[src/rtl/sync_fifo_prog.sv]
// Synchronous FIFO with programmable almost-full/almost-empty thresholds and sticky error flags.
// Define SYNC_FIFO_FWFT_EN for first-word-fall-through output; the default is registered read (latency 1).
module sync_fifo_prog #(
    parameter int DATA_WIDTH    = 8,
    parameter int DEPTH         = 16,
    parameter int AFULL_THRESH  = 14,
    parameter int AEMPTY_THRESH = 2
) (
    input  logic                       clk,
    input  logic                       rst,
    input  logic                       flush,
    input  logic                       wr_en,
    input  logic [DATA_WIDTH-1:0]      din,
    input  logic                       rd_en,
    output logic [DATA_WIDTH-1:0]      dout,
    output logic                       dout_valid,
    output logic                       full,
    output logic                       empty,
    output logic                       almost_full,
    output logic                       almost_empty,
    output logic [$clog2(DEPTH):0]     count,
    output logic                       overflow,
    output logic                       underflow,
    input  logic                       clr_err
);

    localparam int AW = $clog2(DEPTH);
    localparam int PW = AW + 1;
    localparam logic [AW:0] DEPTH_C  = PW'(DEPTH);
    localparam logic [AW:0] AFULL_C  = PW'(AFULL_THRESH);
    localparam logic [AW:0] AEMPTY_C = PW'(AEMPTY_THRESH);

    logic [DATA_WIDTH-1:0] mem_q [DEPTH];

    logic [AW:0] wr_ptr_q, wr_ptr_d;
    logic [AW:0] rd_ptr_q, rd_ptr_d;
    logic [AW:0] count_q, count_d;
    logic        overflow_q, overflow_d;
    logic        underflow_q, underflow_d;
    logic        wr_acc, rd_acc;

    assign full         = (count_q == DEPTH_C);
    assign empty        = (count_q == '0);
    assign almost_full  = (count_q >= AFULL_C);
    assign almost_empty = (count_q <= AEMPTY_C);
    assign count        = count_q;
    assign overflow     = overflow_q;
    assign underflow    = underflow_q;

    // flush suppresses both requests, so it also prevents error flags from being set
    assign wr_acc = wr_en & ~full & ~flush;
    assign rd_acc = rd_en & ~empty & ~flush;

    always_comb begin
        wr_ptr_d    = wr_ptr_q;
        rd_ptr_d    = rd_ptr_q;
        count_d     = count_q;
        overflow_d  = overflow_q;
        underflow_d = underflow_q;
        if (flush) begin
            wr_ptr_d = '0;
            rd_ptr_d = '0;
            count_d  = '0;
        end else begin
            if (wr_acc) wr_ptr_d = wr_ptr_q + PW'(1);
            if (rd_acc) rd_ptr_d = rd_ptr_q + PW'(1);
            if (wr_acc && !rd_acc)      count_d = count_q + PW'(1);
            else if (rd_acc && !wr_acc) count_d = count_q - PW'(1);
        end
        if (clr_err) begin
            overflow_d  = 1'b0;
            underflow_d = 1'b0;
        end
        if (wr_en && full && !flush)  overflow_d  = 1'b1;
        if (rd_en && empty && !flush) underflow_d = 1'b1;
    end

    always_ff @(posedge clk or posedge rst) begin
        if (rst) begin
            wr_ptr_q    <= '0;
            rd_ptr_q    <= '0;
            count_q     <= '0;
            overflow_q  <= 1'b0;
            underflow_q <= 1'b0;
        end else begin
            wr_ptr_q    <= wr_ptr_d;
            rd_ptr_q    <= rd_ptr_d;
            count_q     <= count_d;
            overflow_q  <= overflow_d;
            underflow_q <= underflow_d;
        end
    end

    // storage is intentionally not reset
    always_ff @(posedge clk) begin
        if (wr_acc) mem_q[wr_ptr_q[AW-1:0]] <= din;
    end

`ifdef SYNC_FIFO_FWFT_EN
    assign dout       = empty ? '0 : mem_q[rd_ptr_q[AW-1:0]];
    assign dout_valid = ~empty;
`else
    logic [DATA_WIDTH-1:0] dout_q, dout_d;
    logic                  dout_valid_q, dout_valid_d;

    always_comb begin
        dout_d       = dout_q;
        dout_valid_d = rd_acc;
        if (rd_acc) dout_d = mem_q[rd_ptr_q[AW-1:0]];
    end

    always_ff @(posedge clk or posedge rst) begin
        if (rst) begin
            dout_q       <= '0;
            dout_valid_q <= 1'b0;
        end else begin
            dout_q       <= dout_d;
            dout_valid_q <= dout_valid_d;
        end
    end

    assign dout       = dout_q;
    assign dout_valid = dout_valid_q;
`endif

endmodule
[config.mk]
export PLATFORM = ihp-sg13g2
export DESIGN_NAME = sync_fifo_prog
export DESIGN_NICKNAME = d
export VERILOG_FILES = /design/src/rtl/sync_fifo_prog.sv
export SDC_FILE = /design/constraint.sdc
export NUM_CORES = 1
export LEC_CHECK = 0
export BUFFER_PORTS_ARGS = -buffer_cell sg13g2_buf_2
export CAP_MARGIN = 10
export CORE_ASPECT_RATIO = 1.75
export CORE_MARGIN = 20
export CORE_UTILIZATION = 50
export CTS_CLUSTER_SIZE = 6
export DETAILED_ROUTE_END_ITERATION = 10
export PLACE_DENSITY = 0.7
export SYNTH_ARGS = -nofsm -noshare
export SYNTH_HDL_FRONTEND = slang
export SYNTH_SLANG_ARGS = --single-unit
[constraint.sdc]
create_clock -name clk -period 1.9 [get_ports clk]
set_input_delay 0.19 -clock clk [delete_from_list [all_inputs] [get_ports clk]]
set_output_delay 0.19 -clock clk [all_outputs]
set_load 0.01 [all_outputs]
==> results of run 1 <==
## flip-flops by register name, summed over array words and instances (netlist names)
signal	flops
dout_valid	1
underflow	1
wr_ptr_q	4
overflow	1
mem_q	128
rd_ptr_q	4
dout	8
count	5
## routing by layer
layer,part of all wire,track usage
Metal5,0.00066,0
Metal4,0.039,0.00444
Metal3,0.40,0.109
Metal2,0.56,0.202
## layout by cell type, fill, tap and decap left out, types with 2 or more instances in the layout
cell type | synthesis | layout
a21oi_1 | 13 | 13
buf_1 | 28 | 39
buf_16 | 2 | 16
buf_2 | 7 | 37
buf_4 | 17 | 3
buf_8 | 3 | 34
dfrbpq_1 | 152 | 152
inv_1 | 7 | 15
mux2_1 | 144 | 144
mux4_1 | 34 | 34
nand2_1 | 22 | 22
nand2b_1 | 6 | 5
nand3_1 | 9 | 9
nor2_1 | 17 | 17
nor2b_1 | 14 | 14
nor3_1 | 3 | 3
nor4_2 | 3 | 3
o21ai_1 | 12 | 12
or2_1 | 2 | 2
tiehi | 1 | 128
xnor2_1 | 3 | 3
xor2_1 | 5 | 5
## layout make-up
| cell class | count | area (sq um) |
|---|---|---|
| clock buffer | 49 | 1500 |
| clock inverter | 8 | 43.5 |
| fill | 1217 | 10200 |
| inverter | 8 | 45.4 |
| multi-input combinational | 297 | 5040 |
| sequential | 152 | 7450 |
| tie | 128 | 929 |
| timing repair buffer | 81 | 702 |
## power by group through the flow
stage	sequential [mW]	combinational, mW	clock (mW)
6_report	5.00	1.52	3.59
5_1_grt	5.03	1.64	3.76
4_1_cts	5.01	1.54	3.62
3_5_place_dp	5.04	1.54	0
3_3_place_gp	5.03	1.52	0
2_1_floorplan	4.99	1.28	0
## how the worst max path moves through the flow
stage | from | endpoint
2_1_floorplan | count[1] | mem_q[3][0]
3_3_place_gp | flush | mem_q[3][4]
3_5_place_dp | wr_en | mem_q[3][3]
4_1_cts | count[1] | mem_q[3][3]
5_1_grt | count[2] | mem_q[13][3]
6_report | count[2] | mem_q[13][3]
## kinds of logic (layout without fill, tap and decap cells)
| group | after synthesis | count (layout) | synth area share |
|---|---|---|---|
| other | 1 | 128 | 0.000549 |
| xor gates and xnor gates | 8 | 8 | 0.00879 |
| muxes | 179 | 179 | 0.297 |
| DFF | 152 | 152 | 0.564 |
| and+or+nand+nor | 82 | 82 | 0.0548 |
| buffers and inverters | 65 | 146 | 0.0545 |
| AOI/OAI and AO/OA | 28 | 28 | 0.0203 |
## worst register-to-register path: stages, from the launching register on
cell	delay [ps]
dfrbpq_1	270
nor4_2	150
nand2_2	90
inv_2	70
nor4_2	180
nand3_1	620
mux2_1	270
## metrics by stage
stage,cells,utilization,power (mW),setup slack (ps)
floorplan,642,-,6.27,555
global placement,665,0.546,6.55,167
detailed placement,665,0.546,6.57,92.1
CTS,722,0.606,10.2,100
global route,723,0.606,10.4,4.33
finish,723,0.606,10.1,131
## repair_timing
action,4_1_cts,5_1_grt
hold buffers,0,1
hold endpoints to repair,0,1
gates resized for setup,0,1
setup endpoints to repair,0,1
==> results.tsv, run 1 <==
metric	value	unit
run status	finished, violations left	
failing checks	fanout limit	
Sw Share	0.181	
Post-synth top cells	dfrbpq_1, mux2_1, mux4_1	
CP max-delay cell	nand3_1	
worst-case clock buffer depth	3	
period utilization	0.931	
Startpoint Class	register	
CP Capture Type	register	
CTS Buf Count	49	
Fmax	565	MHz
antenna violations before repair	0	
largest cells by area after synthesis	dfrbpq_1, mux2_1, mux4_1	
WL Metal4	886	microns
Final Instance Area	0.0157	sq mm
Rows	56	
CP peak stage delay	620	ps
post-synth top area share	0.564	
hold slack	29.8	ps
DIE AREA	0.0415	sq mm
WHS Path Cells	2	
postcts setup bufs	0	
Synth cell types	33	
CP top delay family	simple AND/OR/NAND/NOR gates	
CP cell instances	nor4_2, nand2_2, inv_2, nor4_2, nand3_1, mux2_1	
sequential power share	0.494	
slew margin rel.	0.716	
syn_area_per_cell	25.7	sq um
Pint	8.28	mW
HP Start	din[2]	
CTS tree	done	
First DRT Iteration DRCs	273	
R2R Path Start	count[2]	
max-fanout violation count	1	
Peak supply drop	0.0121	V
largest net degree at the start of global routing	17	
# IOs	34	
Buffers on Ports	33	
final net count	731	
min Tclk post-route	1770	ps
WL/cell	31.7	microns
Mapped Area	0.0132	sq mm
post-route setup TNS	0	ps
Clock power frac	0.355	
Routed Antenna Nets	0	
vias in the first global route	4763	
Core Area	0.0259	sq mm
Synth warnings	1	
Lkg Pwr	754	nW
Top FF cell, synth	dfrbpq_1	
Combinational Power Share	0.151	
tap cells	0	
R2R cell count	6	
clock latency reported for the late side of the worst-skew pair	370	ps
DIE WIDTH	163	microns
worst min path class	primary input to register	
Seq cells post-synth	152	
gr ovfl total	0	
first-pass GRT wire length	34600	microns
diodes inserted	0	
GRT Resource Usage Total	0.0762	
share of cells above drive strength 1	0.136	
worst endpoint required time	2140	ps
DRT Pass-1 Iters	4	
Max Cap Viol	0	
crit-path max FO	8	
crit path DAT	2010	ps
CP dominant cell by count	nor4_2	
RePlAce Congestion	0.473	
routed vias	4440	
placed instance area	0.0141	sq mm
gate count of the mapped netlist	515	
CP bufs+invs	1	
Worst-Margin Slew	712	ps
Critical Path Stages	6	
Setup Viol. Count Final	0	
Cell Pwr Density	644	mW/mm^2
HPWL Detailed	16600	microns
wire length on Metal2	12800	microns
Root Driver	buf_8	
final hold violations	0	
Clock Skew	10.4	ps
Initial Util	0.510	
final WL	22900	microns
Clock transition at path regs	30	ps
clock sinks	152	
Area Overhead vs Synth	18.9	%
dominant cell type by area after synthesis	dfrbpq_1	
R2R setup slack	130	ps
P_sw	1.83	mW
RSZ-0062 raised after global routing	false	
critical path type	register to register	
hold endpoint	mem_q[3][2]	
most common cell in the netlist	dfrbpq_1	
max-slew violation count	0	
sequential area share after synthesis	0.564	
Chip Height	255	microns
DRC	0	
Metal3 wire length	9200	microns
Vias per Instance	6.14	
reg2reg end	mem_q[13][3]	
H-tree Lvls	5	
Note: power is estimated with default switching activity, not from simulation.
==> run 2, diff against run 1 <==
--- a/config.mk
+++ b/config.mk
@@ -8,11 +8,11 @@
 export BUFFER_PORTS_ARGS = -buffer_cell sg13g2_buf_2
 export CAP_MARGIN = 10
 export CORE_ASPECT_RATIO = 1.75
-export CORE_MARGIN = 20
-export CORE_UTILIZATION = 50
+export CORE_MARGIN = 24
+export CORE_UTILIZATION = 60
 export CTS_CLUSTER_SIZE = 6
 export DETAILED_ROUTE_END_ITERATION = 10
-export PLACE_DENSITY = 0.7
+export PLACE_DENSITY = 0.81
 export SYNTH_ARGS = -nofsm -noshare
 export SYNTH_HDL_FRONTEND = slang
 export SYNTH_SLANG_ARGS = --single-unit
==> run 2 against run 1 <==
The run still ends with fanout limit unresolved. First-iteration DRC count decreased by 7.3%. Final area decreased by 0.18%. Sequential share of layout area increased by 0.088 points. Flip-flop and latch count unchanged. Setup slack got worse by 2.4 ps. Register-to-register slack about the same. Wire length increased by 0.18%. Via count increased by 0.92%. Cell count decreased by 0.14%. Total power increased by 0.36%. Largest cell class unchanged.
==> results.tsv, run 2 (synthesis gave the netlist of run 1 again) <==
metric	value	unit	change
run status	finished, violations left		
failing checks	fanout limit		
antenna violations before repair	0		unchanged
Metal3 wire length	9000	microns	-2.1%
Vias per Instance	6.21		+1.1%
WL/cell	31.8	microns	+0.32%
Lkg Pwr	481	nW	-36%
reg2reg end	mem_q[14][3]		
R2R setup slack	130	ps	about the same
hold slack	32.6	ps	+2.76 ps
worst min path class	primary input to register		
tap cells	0		unchanged
Buffers on Ports	33		unchanged
Core Area	0.0216	sq mm	-17%
Sequential Area	0.00745	sq mm	unchanged
R2R cell count	5		-1
Filler cells	868		-29%
max-fanout violation count	1		unchanged
final WL	22900	microns	+0.18%
First DRT Iteration DRCs	253		-7.3%
Initial Util	0.613		+0.103
final hold violations	0		unchanged
RePlAce Congestion	0.522		+10%
Root Driver	buf_8		
postcts setup bufs	0		unchanged
Fmax	565	MHz	-0.14%
Setup Viol. Count Final	0		unchanged
Post-CTS Hold Fix Bufs	0		unchanged
CP Launch Point	count[2]		
placed instance area	0.0141	sq mm	about the same
Startpoint Class	register		
R2R Path Start	count[2]		
HP Start	clr_err		
final core utilization	0.727		+0.121
Routed Antenna Nets	0		unchanged
min Tclk post-route	1770	ps	+2.42 ps
share of cells above drive strength 1	0.132		-0.00397
worst endpoint required time	2140	ps	about the same
routed vias	4481		+0.92%
Setup crit end	mem_q[14][3]		
DIE WIDTH	160	microns	-1.7%
DIE AREA	0.0391	sq mm	-5.8%
Chip Height	244	microns	-4.2%
first-pass GRT wire length	35200	microns	+1.9%
Area Overhead vs Synth	18.7	%	
Peak supply drop	0.00676	V	-44%
# IOs	34		unchanged
CTS Buf Count	49		unchanged
crit-path max FO	8		unchanged
largest net degree at the start of global routing	17		unchanged
Final Instance Area	0.0157	sq mm	-0.18%
DRC	0		unchanged
Cell Pwr Density	647	mW/mm^2	+0.55%
clock sinks	152		unchanged
worst-case clock buffer depth	3		unchanged
multi-input logic area	0.00504	sq mm	about the same
Rows	51		-8.9%
DP Worst Slack	141	ps	+49.2 ps
max-slew violation count	0		unchanged
commonest non-fill, non-tap cell in the layout	dfrbpq_1		
GRT Resource Usage Total	0.0814		+0.00516
Clock transition at path regs	20	ps	about the same
crit path DAT	2010	ps	about the same
RSZ-0062 raised after global routing	false		
post-route setup TNS	0	ps	unchanged
CTS tree	done		
slew margin rel.	0.689		-0.0275
Top Metal Used	Metal4		
critical path type	register to register		
period utilization	0.932		+0.00128
vias in the first global route	4754		-0.19%
final net count	730		-0.14%
WL Metal4	827	microns	-6.7%
most frequent cells in the layout	dfrbpq_1, mux2_1, tiehi		
gr ovfl total	0		unchanged
Worst-Margin Slew	781	ps	+69.0 ps
clock latency reported for the late side of the worst-skew pair	370	ps	about the same
DRT Pass-1 Iters	4		unchanged
HPWL Detailed	16800	microns	+1.3%
wire length on Metal2	13100	microns	+2.4%
Clock Skew	6.29	ps	-4.12 ps
post-route setup slack	129	ps	-2.42 ps
diodes inserted	0		unchanged
Max Cap Viol	0		unchanged
CP Capture Type	register		
max FFs per register	128		unchanged
H-tree Lvls	5		unchanged
[run 2: changes by cell type in the layout (fill, tap and decap cells not counted)]
cell           previous run  this run
nor2b_1                  14        13
buf_1                    39        42
nor2b_2                   0         1
nand2b_1                  5         6
dlygate4sd3_1             1         0
nand2b_2                  1         0
buf_4                     3         2
buf_2                    37        35
[run 2: through the flow]
stage / cells / power (mW)
after CTS: 722 / 10.2
after floorplan: 642 / 6.27
after global routing: 722 / 10.4
after global placement: 665 / 6.54
final: 722 / 10.1
after detailed placement: 665 / 6.58
[run 2: area by class of cell]
class,count,area share
repair buffers,80,0.0430
clock inverters,8,0.00278
flip-flops and latches,152,0.475
tie cells,128,0.0592
inverters,8,0.00289
clock buffers,49,0.0959
multi-input cells,297,0.321
[run 2: how the worst min path moves through the flow]
stage | end | depth (start not counted)
after floorplan | overflow | 2
after global placement | overflow | 2
after detailed placement | overflow | 2
after CTS | overflow | 3
after global routing | overflow | 3
final | overflow | 3
[run 2: repair_timing]
action                     in CTS  in global routing
resized for setup               0                  1
setup endpoints to repair       0                  1
hold endpoints to repair        0                  0
[run 2: routing by layer]
metal / vias to the layer above / global-route usage
Metal1: 2276 / -
Metal2: 2096 / 0.228
Metal3: 109 / 0.111
Metal4: 0 / 0.00152
Metal5: - / 0
[run 2: power breakdown]
part / internal (mW) / switching [mW] / total, mW
combinational: 0.940 / 0.608 / 1.55
sequential: 4.84 / 0.168 / 5.01
clock: 2.51 / 1.09 / 3.59
[run 2: critical path, stage by stage (launching register included)]
cell and delay, ps:
dfrbpq_1 260, nor4_2 140, a21oi_1 140, and3_1 190, nand3_1 650, mux2_1 260
==> run 3, diff against run 2 <==
--- a/config.mk
+++ b/config.mk
@@ -9,10 +9,9 @@
 export CAP_MARGIN = 10
 export CORE_ASPECT_RATIO = 1.75
 export CORE_MARGIN = 24
-export CORE_UTILIZATION = 60
+export CORE_UTILIZATION = 40
 export CTS_CLUSTER_SIZE = 6
 export DETAILED_ROUTE_END_ITERATION = 10
-export PLACE_DENSITY = 0.81
 export SYNTH_ARGS = -nofsm -noshare
 export SYNTH_HDL_FRONTEND = slang
 export SYNTH_SLANG_ARGS = --single-unit
==> run 3 against run 2 <==
The flow still finishes with violations (fanout limit). Clock skew down 2.2 ps. Core utilization decreased by 24 points. Fmax down 0.80%. Critical path depth up 3. First-iteration DRC count shrank 19%. Wire length is 2.9% higher. Final area hardly changed. Sequential share of layout area about the same. Setup slack got worse by 14 ps.
==> results.tsv, run 3 (synthesis gave the netlist of run 1 again) <==
metric	value	unit	change
Total Power	10.2	mW	+0.33%
Sequential Area	0.00745	sq mm	unchanged
RSZ-0062 raised after global routing	false		
first-pass GRT wire length	36100	microns	+2.6%
multi-input logic area	0.00504	sq mm	about the same
failing checks	fanout limit		
DIE WIDTH	185	microns	+16%
DRC	0		unchanged
Final Instance Area	0.0157	sq mm	about the same
Post-Layout Cell Count	723		+0.14%
crit-path max FO	7		-1
Rows	62		+22%
final hold violations	0		unchanged
DIE AREA	0.0535	sq mm	+37%
worst-case clock buffer depth	3		unchanged
antenna violations before repair	0		unchanged
CP cell instances	dlygate4sd3_1, buf_2, nand2b_1, a21oi_1, nand3_1, nor2b_1, buf_1, mux2_1		
Chip Height	288	microns	+18%
Top Metal Used	Metal4		
final net count	731		+0.14%
Setup Viol. Count Final	0		unchanged
Peak supply drop	0.00708	V	+4.8%
final core utilization	0.488		-0.240
Buffers on Ports	33		unchanged
First DRT Iteration DRCs	205		-19%
RePlAce Congestion	0.500		-4.1%
CP Capture Type	register		
crit path DAT	2030	ps	+20 ps
Clock transition at path regs	30	ps	about the same
Max Cap Viol	0		unchanged
CP bufs+invs	3		+3
Filler cells	1736		+100%
tap cells	0		unchanged
DRT Pass-1 Iters	4		unchanged
Area Overhead vs Synth	18.8	%	about the same
Worst-Margin Slew	636	ps	-145 ps
Placed Cells	664		-0.15%
Initial Util	0.411		-0.202
min Tclk post-route	1790	ps	+14.3 ps
CTS tree	done		
# IOs	34		unchanged
slew margin rel.	0.747		+0.0580
Vias per Instance	6.06		-2.4%
WL Metal4	772	microns	-6.7%
GRT Resource Usage Total	0.0614		-0.0200
Fmax	560	MHz	-0.80%
max-slew violation count	0		unchanged
CP max-delay cell	dlygate4sd3_1		
CTS-repair resized insts	0		unchanged
Routed Antenna Nets	0		unchanged
commonest non-fill, non-tap cell in the layout	dfrbpq_1		
CTS Buf Count	49		unchanged
diodes inserted	0		unchanged
HPWL Detailed	17500	microns	+4.1%
Startpoint Class	primary input		
CP top delay family	simple AND/OR/NAND/NOR gates		
period utilization	0.940		+0.00750
Metal3 wire length	9210	microns	+2.3%
final WL	23600	microns	+2.9%
Clock Skew	4.12	ps	-2.17 ps
most frequent cells in the layout	dfrbpq_1, mux2_1, tiehi		
clock latency reported for the late side of the worst-skew pair	370	ps	about the same
WL/cell	32.7	microns	+2.8%
H-tree Lvls	5		unchanged
Root Driver	buf_8		
wire length on Metal2	13600	microns	+3.9%
share of cells above drive strength 1	0.130		-0.00157
clock sinks	152		unchanged
largest net degree at the start of global routing	17		unchanged
worst endpoint required time	2150	ps	about the same
Cell Pwr Density	649	mW/mm^2	+0.24%
Lkg Pwr	1140	nW	+140%
critical path type	primary input to register		
Core Area	0.0322	sq mm	+49%
post-route setup TNS	0	ps	unchanged
gr ovfl total	0		unchanged
max FFs per register	128		unchanged
vias in the first global route	4733		-0.44%
placed instance area	0.0141	sq mm	-0.10%
worst min path class	primary input to register		
CP peak stage delay	360	ps	-290 ps
routed vias	4379		-2.3%
run status	finished, violations left		
max-fanout violation count	1		unchanged
run 3: worst reg2reg max path, delay by kind of cell (launching register included):
family | cells | stage delay, ps
simple gates | 4 | 1010
mux | 1 | 260
buf+inv | 1 | 70
flops | 1 | 270
run 3: power by group:
| part | internal (mW) | switching (mW) |
|---|---|---|
| Clock | 2.51 | 1.11 |
| Sequential | 4.84 | 0.173 |
| Combinational | 0.938 | 0.614 |
| Total | 8.28 | 1.90 |
run 3: path summary, 6_finish.rpt:
check	slack [ps]	endpoint	start	cells past startpoint
setup / recovery	110	mem_q[7][2]	flush	8
hold / removal	30	mem_q[13][1]	din[1]	2
setup reg to reg	170	mem_q[12][4]	count[1]	6
hold reg to reg	310	mem_q[5][3]	mem_q[5][3]	1
max in group asynchronous	1490	rd_ptr_q[3]	rst	3
min in group asynchronous	90	count[0]	rst	2
run 3: layout make-up:
type | count | share of cell area
tie cells | 128 | 0.0592
clock inverters | 8 | 0.00277
inverters | 8 | 0.00289
repair buffers | 81 | 0.0440
flip-flops and latches | 152 | 0.474
multi-input cells | 297 | 0.321
clock buffers | 49 | 0.0958
run 3: metrics by stage:
stage               setup WS, ps  hold slack [ps]
floorplan                    555              292
global placement             132              308
detailed placement           108              309
CTS                         78.1             8.55
global route                4.96             8.58
finish                       115             28.9
run 3: metal layers:
metal | GRT usage | vias up
Metal4 | 0.00123 | 0
Metal1 | - | 2273
Metal5 | 0 | -
Metal3 | 0.0858 | 86
Metal2 | 0.166 | 2020
run 3: repair_timing:
item | CTS | global route
setup buffers | 0 | 1
endpoints found under the setup margin | 0 | 6
hold endpoints to repair | 3 | 0
hold buffers | 1 | 0
